[config.mk]
export PLATFORM = asap7
export DESIGN_NAME = alu_seq_acc
export DESIGN_NICKNAME = d
export VERILOG_FILES = /design/src/rtl/alu_seq_acc.sv
export SDC_FILE = /design/constraint.sdc
export NUM_CORES = 1
export LEC_CHECK = 0
export BUFFER_PORTS_ARGS = -buffer_cell BUFx2_ASAP7_75t_R
export CAP_MARGIN = 25
export CORE_MARGIN = 1
export CORE_UTILIZATION = 35
export CORNER = BC
export DETAILED_ROUTE_END_ITERATION = 6
export MAX_ROUTING_LAYER = M5
export PLACE_DENSITY = 0.54
export SYNTH_ARGS = -nofsm -noshare
export SYNTH_HDL_FRONTEND = slang
export SYNTH_SLANG_ARGS = --single-unit
[constraint.sdc]
# times in ps, capacitances in fF
create_clock -name clk -period 590 [get_ports clk]
set_input_delay 88.5 -clock clk [delete_from_list [all_inputs] [get_ports clk]]
set_output_delay 88.5 -clock clk [all_outputs]
set_load 5 [all_outputs]
[src/rtl/alu_seq_acc.sv]
// alu_seq_acc: registered ALU with an accumulator, an iterative shift-add
// multiplier and valid/ready handshakes on both sides. One op in flight.
//
// Ports
//   clk, rst              clock, asynchronous active-high reset
//   in_valid / in_ready   request handshake (in_ready only in IDLE)
//   op                    000 ADD 001 SUB 010 AND 011 OR 100 XOR
//                         101 SHL 110 SHR 111 MUL (unsigned)
//   acc_mode              take operand A from the accumulator instead of a
//   a, b                  operands; shifts use b[SHW-1:0]
//   acc_clr               synchronous accumulator clear (wins over load)
//   out_valid / out_ready result handshake (out_valid only in DONE)
//   result, zero, carry,  registered result and flags, held while DONE
//   neg, ovf
//   acc_out               accumulator register
//   busy                  multiplier iterating
module alu_seq_acc #(
    parameter  int WIDTH = 8,
    localparam int SHW   = $clog2(WIDTH)
) (
    input  logic             clk,
    input  logic             rst,
    input  logic             in_valid,
    output logic             in_ready,
    input  logic [2:0]       op,
    input  logic             acc_mode,
    input  logic [WIDTH-1:0] a,
    input  logic [WIDTH-1:0] b,
    input  logic             acc_clr,
    output logic             out_valid,
    input  logic             out_ready,
    output logic [WIDTH-1:0] result,
    output logic             zero,
    output logic             carry,
    output logic             neg,
    output logic             ovf,
    output logic [WIDTH-1:0] acc_out,
    output logic             busy
);

    localparam logic [2:0] OP_ADD = 3'b000;
    localparam logic [2:0] OP_SUB = 3'b001;
    localparam logic [2:0] OP_AND = 3'b010;
    localparam logic [2:0] OP_OR  = 3'b011;
    localparam logic [2:0] OP_XOR = 3'b100;
    localparam logic [2:0] OP_SHL = 3'b101;
    localparam logic [2:0] OP_SHR = 3'b110;
    localparam logic [2:0] OP_MUL = 3'b111;

    typedef enum logic [1:0] {S_IDLE, S_BUSY, S_DONE} state_t;

    state_t state_q, state_d;

    logic [WIDTH-1:0]   acc_q;
    logic [WIDTH-1:0]   res_q;
    logic               zero_q, carry_q, neg_q, ovf_q;
    logic [2*WIDTH-1:0] mcand_q;
    logic [WIDTH-1:0]   mplier_q;
    logic [2*WIDTH-1:0] prod_q;
    logic [SHW-1:0]     cnt_q;

    logic               accept;
    logic               mul_last;
    logic [WIDTH-1:0]   a_sel;
    logic [SHW-1:0]     sh;
    logic [WIDTH-1:0]   alu_res;
    logic               alu_c, alu_v;
    logic [2*WIDTH-1:0] prod_nxt;
    logic               fin_load;
    logic [WIDTH-1:0]   fin_res;
    logic               fin_c, fin_v;

    assign in_ready  = (state_q == S_IDLE);
    assign out_valid = (state_q == S_DONE);
    assign busy      = (state_q == S_BUSY);
    assign result    = res_q;
    assign zero      = zero_q;
    assign carry     = carry_q;
    assign neg       = neg_q;
    assign ovf       = ovf_q;
    assign acc_out   = acc_q;

    assign accept   = in_valid && in_ready;
    // The WIDTH-th iteration is the one that completes the product.
    assign mul_last = (state_q == S_BUSY) && (cnt_q == SHW'(WIDTH - 1));
    assign a_sel    = acc_mode ? acc_q : a;
    assign sh       = b[SHW-1:0];
    assign prod_nxt = prod_q + (mplier_q[0] ? mcand_q : '0);

    // Single-cycle ALU on the live inputs; only sampled on the accept edge.
    always_comb begin
        alu_res = '0;
        alu_c   = 1'b0;
        alu_v   = 1'b0;
        case (op)
            OP_ADD: begin
                {alu_c, alu_res} = {1'b0, a_sel} + {1'b0, b};
                alu_v = (a_sel[WIDTH-1] == b[WIDTH-1]) &&
                        (alu_res[WIDTH-1] != a_sel[WIDTH-1]);
            end
            OP_SUB: begin
                // Bit WIDTH of the extended difference is the borrow.
                {alu_c, alu_res} = {1'b0, a_sel} - {1'b0, b};
                alu_v = (a_sel[WIDTH-1] != b[WIDTH-1]) &&
                        (alu_res[WIDTH-1] != a_sel[WIDTH-1]);
            end
            OP_AND: alu_res = a_sel & b;
            OP_OR:  alu_res = a_sel | b;
            OP_XOR: alu_res = a_sel ^ b;
            // An extra guard bit catches the last bit shifted out; a zero
            // shift leaves it clear.
            OP_SHL: {alu_c, alu_res} = {1'b0, a_sel} << sh;
            OP_SHR: {alu_res, alu_c} = {a_sel, 1'b0} >> sh;
            default: ;
        endcase
    end

    // Value registered on the edge that enters DONE.
    always_comb begin
        fin_load = 1'b0;
        fin_res  = alu_res;
        fin_c    = alu_c;
        fin_v    = alu_v;
        if (mul_last) begin
            fin_load = 1'b1;
            fin_res  = prod_nxt[WIDTH-1:0];
            fin_c    = |prod_nxt[2*WIDTH-1:WIDTH];
            fin_v    = 1'b0;
        end else if (accept && op != OP_MUL) begin
            fin_load = 1'b1;
        end
    end

    always_ff @(posedge clk or posedge rst) begin
        if (rst) state_q <= S_IDLE;
        else     state_q <= state_d;
    end

    always_comb begin
        state_d = state_q;
        case (state_q)
            S_IDLE: if (accept)    state_d = (op == OP_MUL) ? S_BUSY : S_DONE;
            S_BUSY: if (mul_last)  state_d = S_DONE;
            S_DONE: if (out_ready) state_d = S_IDLE;
            default:               state_d = S_IDLE;
        endcase
    end

    always_ff @(posedge clk or posedge rst) begin
        if (rst) begin
            res_q    <= '0;
            zero_q   <= 1'b0;
            carry_q  <= 1'b0;
            neg_q    <= 1'b0;
            ovf_q    <= 1'b0;
            mcand_q  <= '0;
            mplier_q <= '0;
            prod_q   <= '0;
            cnt_q    <= '0;
        end else begin
            if (accept && op == OP_MUL) begin
                mcand_q  <= {{WIDTH{1'b0}}, a_sel};
                mplier_q <= b;
                prod_q   <= '0;
                cnt_q    <= '0;
            end
            if (state_q == S_BUSY) begin
                mcand_q  <= mcand_q << 1;
                mplier_q <= mplier_q >> 1;
                prod_q   <= prod_nxt;
                cnt_q    <= cnt_q + SHW'(1);
            end
            if (fin_load) begin
                res_q   <= fin_res;
                zero_q  <= (fin_res == '0);
                carry_q <= fin_c;
                neg_q   <= fin_res[WIDTH-1];
                ovf_q   <= fin_v;
            end
        end
    end

    always_ff @(posedge clk or posedge rst) begin
        if (rst)           acc_q <= '0;
        else if (acc_clr)  acc_q <= '0;
        else if (fin_load) acc_q <= fin_res;
    end

endmodule

# --- Yosys cells after proc, flatten, opt, wreduce, memory -nomap -nowiden ---
# Index checks and enable logic that the tools add are counted.
classes:
  add_sub_neg: 4
  n_div: 0
  reduce_logical: 13
  n_shift: 2
  n_mul: 0
  bitwise_logic: 3
  muxes: 25
  order_cmp: 0
  n_eq_ne: 18
ops:
  columns: ["op", "count"]
  rows:
  - ["$mux W16", 5]
  - ["$pmux W8 S7", 1]
  - ["$mux W8", 6]
  - ["$add A16 B16 Y16", 1]
  - ["$eq A3 B3 Y1 const B", 5]
  - ["$add A8 B8 Y9", 1]
  - ["$shl A8 B3 Y9", 1]
  - ["$shr A9 B3 Y9", 1]
  - ["$sub A8 B8 Y9", 1]
  - ["$and A8 B8 Y8", 1]
  - ["$logic_not A8 Y1", 1]
  - ["$mux W2", 4]
  - ["$or A8 B8 Y8", 1]
  - ["$reduce_or A8 Y1", 1]
  - ["$xor A8 B8 Y8", 1]
  - ["$eq A3 B2 Y1 const B", 2]
  - ["$logic_and A1 B1 Y1", 6]
  - ["$mux W3", 2]
  - ["$ne A2 B1 Y1 const B", 3]
  - ["$pmux W2 S3", 1]
  - ["$mux W1", 4]
  - ["$pmux W1 S4", 1]
  - ["$reduce_bool A2 Y1", 2]
  - ["$add A3 B1 Y3 const B", 1]
  - ["10 further kinds", 12]
totals:
  inputBits: 25
  rom_bits: 0
  latch_bits: 0
  ff_bits: 65
  n_memories: 0
  mem_bits_rw: 0
  word_cells: 76

# --- Depth between registers and ports, before layout ---
depth:
  ltp_word: 7
  mapped_depth: 18
  mapped_depth_nobuf: 15

# --- Worst setup path before layout ---
# Ideal clock, no wire load.
synth_path:
  path_kind: "register to register"
  start: "reg mplier_q[0]"
  end: "reg carry_q, in the netlist carry"
  setup_time_ps: 14.7
  period_less_slack_ps: 450.5
  t_arrival_ps: 435.8
  t_required_ps: 575.3
  path_slack_ps: 139.5
  path_stages_with_launch: 19
  path_buffers: 4
  cell_sequence: "DFFASRHQNx1 > BUFx6f > BUFx3 > BUFx2 > BUFx3 > NOR2x1 > FAx1 > INVx1 > FAx1 > OA21x2 > OA222x2 > AO21x1 > AO32x1 > AND3x2 > OA22x2 > OAI22x1 > AO32x1 > XNOR2x2 > OA31x2"
synth_via:
  elab_chain_len: 4
synth_rtl:
  columns: ["item", "line", "source"]
  rows:
  - ["start, declared", "58", "logic [WIDTH-1:0] mplier_q;"]
  - ["start signal, assigned", "169", "mplier_q <= mplier_q >> 1;"]
  - ["$mux W16", "88", "assign prod_nxt = prod_q + (mplier_q[0] ? mcand_q : '0);"]
  - ["$add A16 B16 Y16", "88", null]
  - ["$reduce_or A8 Y1", "127", "fin_c = |prod_nxt[2*WIDTH-1:WIDTH];"]
  - ["$mux W1", "124", "if (mul_last) begin"]
  - ["end signal, assigned", "176", "carry_q <= fin_c;"]
  - ["end, declared", "56", "logic zero_q, carry_q, neg_q, ovf_q;"]
# No other way between the ends.
# A chain may end at the register's enable or synchronous reset.

# --- Final worst setup path ---
# Ends and elaborated chain as after synthesis.

==> results_dict.tcl <==
set metrics [dict create \
    setup_ws_ps 158 \
    cts_made_buffers 9 \
    rsz0062_at_grt "no" \
    finalCriticalPeriod_ps 432 \
    htreeDepth 3 \
    routed_wl_um 2380 \
    cp-start-kind "flip-flop" \
    nNetsFinal 853 \
    hold_viol_final 0 \
    insertedDiodeCount 0 \
    async_flop_share_pct 100 \
    yosys-top-cells-count "DFFASRHQNx1 (64), INVx1 (60), AO21x1 (59)" \
    fmax_mhz 2310 \
    instances_no_fill 947 \
    port_buffers 47 \
    cts.sinks 64 \
    wl_m4_um 150 \
    num_vias 7375 \
    yosysMostFrequentCell "DFFASRHQNx1" \
    cts_buffer_depth 2 \
    placed_cells 933 \
    overflow 0 \
    p_per_area_nw_per_um2 10100 \
    die_y_um 18.4 \
    synth_cells 748 \
    synth_area_um2 93.8 \
    ys_seq_area_share_pct 25.9 \
    synthFlopType "DFFASRHQNx1" \
    holdCritPathClass "reg2reg" \
    reg2regPathDepth 15 \
    grt_max_degree 65 \
    p_seq_share_pct 31.3 \
    ys_ff_latch 64 \
    syn_avg_cell_area_um2 0.125 \
    netlist.area_leader.share_pct 25.9 \
    holdWs_ps 38.4 \
    viasPerCell 7.79 \
    worst_pin_slew_ps 237 \
    arrival_ps 466 \
    wl_m3_um 1210 \
    rows 60 \
    total_leakage_power_nw 57.7 \
    drt_pass1_iterations 6 \
    clkLatencyLatePin_ps 48 \
    wl_m2_um 965 \
    ys_types 51 \
    hold_depth 1 \
    io_pins 48 \
    slew_viol_final 0 \
    critPathRequiredTime_ps 623 \
    die_x_um 18.4 \
    sw_frac_of_total_pct 43.7 \
    dp_worst_setup_slack_ps 153 \
    die_area_um2 337 \
    drc 0 \
    final_util_pct 38.3 \
    p_sw_mw 0.446 \
    track_usage_pct 11.0 \
    initial_core_util_pct 35.5 \
    p_comb_share_pct 58.0 \
    cts_hold_buffers 0 \
    finalSetupViolCount 0 \
    max_slew_margin_pct 26.0 \
    fin_setup_tns_ps 0 \
    status "complete, no violations" \
    gp_congestion 0.690 \
    synth_area_leaders "DFFASRHQNx1 (26%), AO21x1 (5.5%), NAND2x1 (5.2%), OR3x1 (4.7%), XNOR2x2 (4.6%)" \
    drive_above_1_share_pct 34.2 \
    grt_pass1_vias 6561 \
    crit_fanout 37 \
    cts_resized 0 \
    area_growth_pct 7.94 \
    cts_setup_buffers 0 \
    wire_per_inst_um 2.51 \
    ir_worst_vdd_mv 3.86 \
    p_int_mw 0.574 \
    core_um2 264 \
    yosysWarnings 1 \
    drt_iter0_markers 218 \
    clkPwrFrac_pct 10.7 \
    grt_pass1_wl_um 3640 \
    tritoncts "done" \
    crit_type "reg2reg" \
    fin_crit_sh_pct 73.3 \
    path_clk_slew_ps 16 \
    end_kind "flip-flop" \
    maxCapViolCount 0 \
    skew_ps 4.14 \
    synth.largest_area_cell "DFFASRHQNx1" \
    hpwlAfterDp_um 1790 \
    ant_nets 0 \
    cts-root-buf "BUFx4" \
]
[worst max-delay path: stages, from the launching register on]
cell	delay (ps)
DFFASRHQNx1	43
BUFx3	37
NOR2x1	24
FAx1	34
INVx1	15
FAx1	38
OA21x2	27
OA222x2	28
AO21x1	20
AO32x1	19
AND3x2	22
OA22x2	21
OAI22x1	12
AO32x1	29
XNOR2x2	22
OA31x2	21
[cells in the final DEF (no fill, tap or decap), types with 18 or more instances in the layout]
| master | count |
|---|---|
| AND2x2 | 42 |
| AND3x1 | 25 |
| AO21x1 | 59 |
| AO32x1 | 19 |
| AOI21x1 | 18 |
| BUFx2 | 48 |
| DFFASRHQNx1 | 64 |
| INVx1 | 59 |
| MAJx2 | 20 |
| NAND2x1 | 56 |
| NOR2x1 | 35 |
| OA211x2 | 37 |
| OA21x2 | 34 |
| OAI21x1 | 35 |
| OR2x2 | 24 |
| OR3x1 | 50 |
| TIEHIx1 | 64 |
| XNOR2x2 | 27 |
[power by group through the flow]
stage | sequential, mW | clock (mW) | combinational [mW]
6_report | 0.319 | 0.109 | 0.592
5_1_grt | 0.326 | 0.115 | 0.619
4_1_cts | 0.319 | 0.112 | 0.594
3_5_place_dp | 0.323 | 0 | 0.593
3_3_place_gp | 0.324 | 0 | 0.593
2_1_floorplan | 0.290 | 0 | 0.565
[state kept, by name, indices dropped and copies added (netlist names)]
name / count
state_q: 2
mplier_q: 8
zero: 1
ovf: 1
mcand_q: 16
cnt_q: 3
result: 8
carry: 1
acc_out: 8
prod_q: 16
[cell type report]
type	count	area (um2)
fillers	1391	163
multi-input cells	572	62.8
flip-flops and latches	64	24.3
repair buffers	50	3.69
well taps	120	3.50
inverters	63	2.83
tie cells	64	2.80
clock buffers	11	1.17
clock inverters	3	0.233
[final timing paths]
check                            start         end  slack, ps
min                          result[1]   result[1]         38
max reg2reg                mplier_q[0]       carry        158
max in group asynchronous          rst  mcand_q[8]        450
max                        mplier_q[0]       carry        158
min reg2reg                  result[1]   result[1]         38
min in group asynchronous          rst   result[7]         80
[per-stage QoR]
step	area (um2)	total power [mW]
2_1_floorplan	96.5	0.855
3_3_place_gp	99.8	0.917
3_5_place_dp	99.8	0.916
4_1_cts	101	1.03
5_1_grt	101	1.06
6_report	101	1.02
[per-layer routing]
layer | GRT usage [%] | share of wire (%) | up-vias
M1 | - | - | 2741
M2 | 20.1 | 41 | 4240
M3 | 17.4 | 51 | 352
M4 | 1.58 | 6.3 | 42
M5 | 1.77 | 2.5 | 0
M6 | - | 0 | 0
M7 | - | 0 | -
[logic make-up (layout without fill, tap and decap cells)]
group,Yosys count,after routing,share of synthesized area (%)
flops,64,64,25.9
compound gates,251,251,31.6
buf+inv,111,127,7.17
simple gates,259,259,25.1
fa+ha+maj,24,24,3.67
xor+xnor,38,38,6.54
other cells,1,64,0.0466
(Power assumes the default switching activity.)
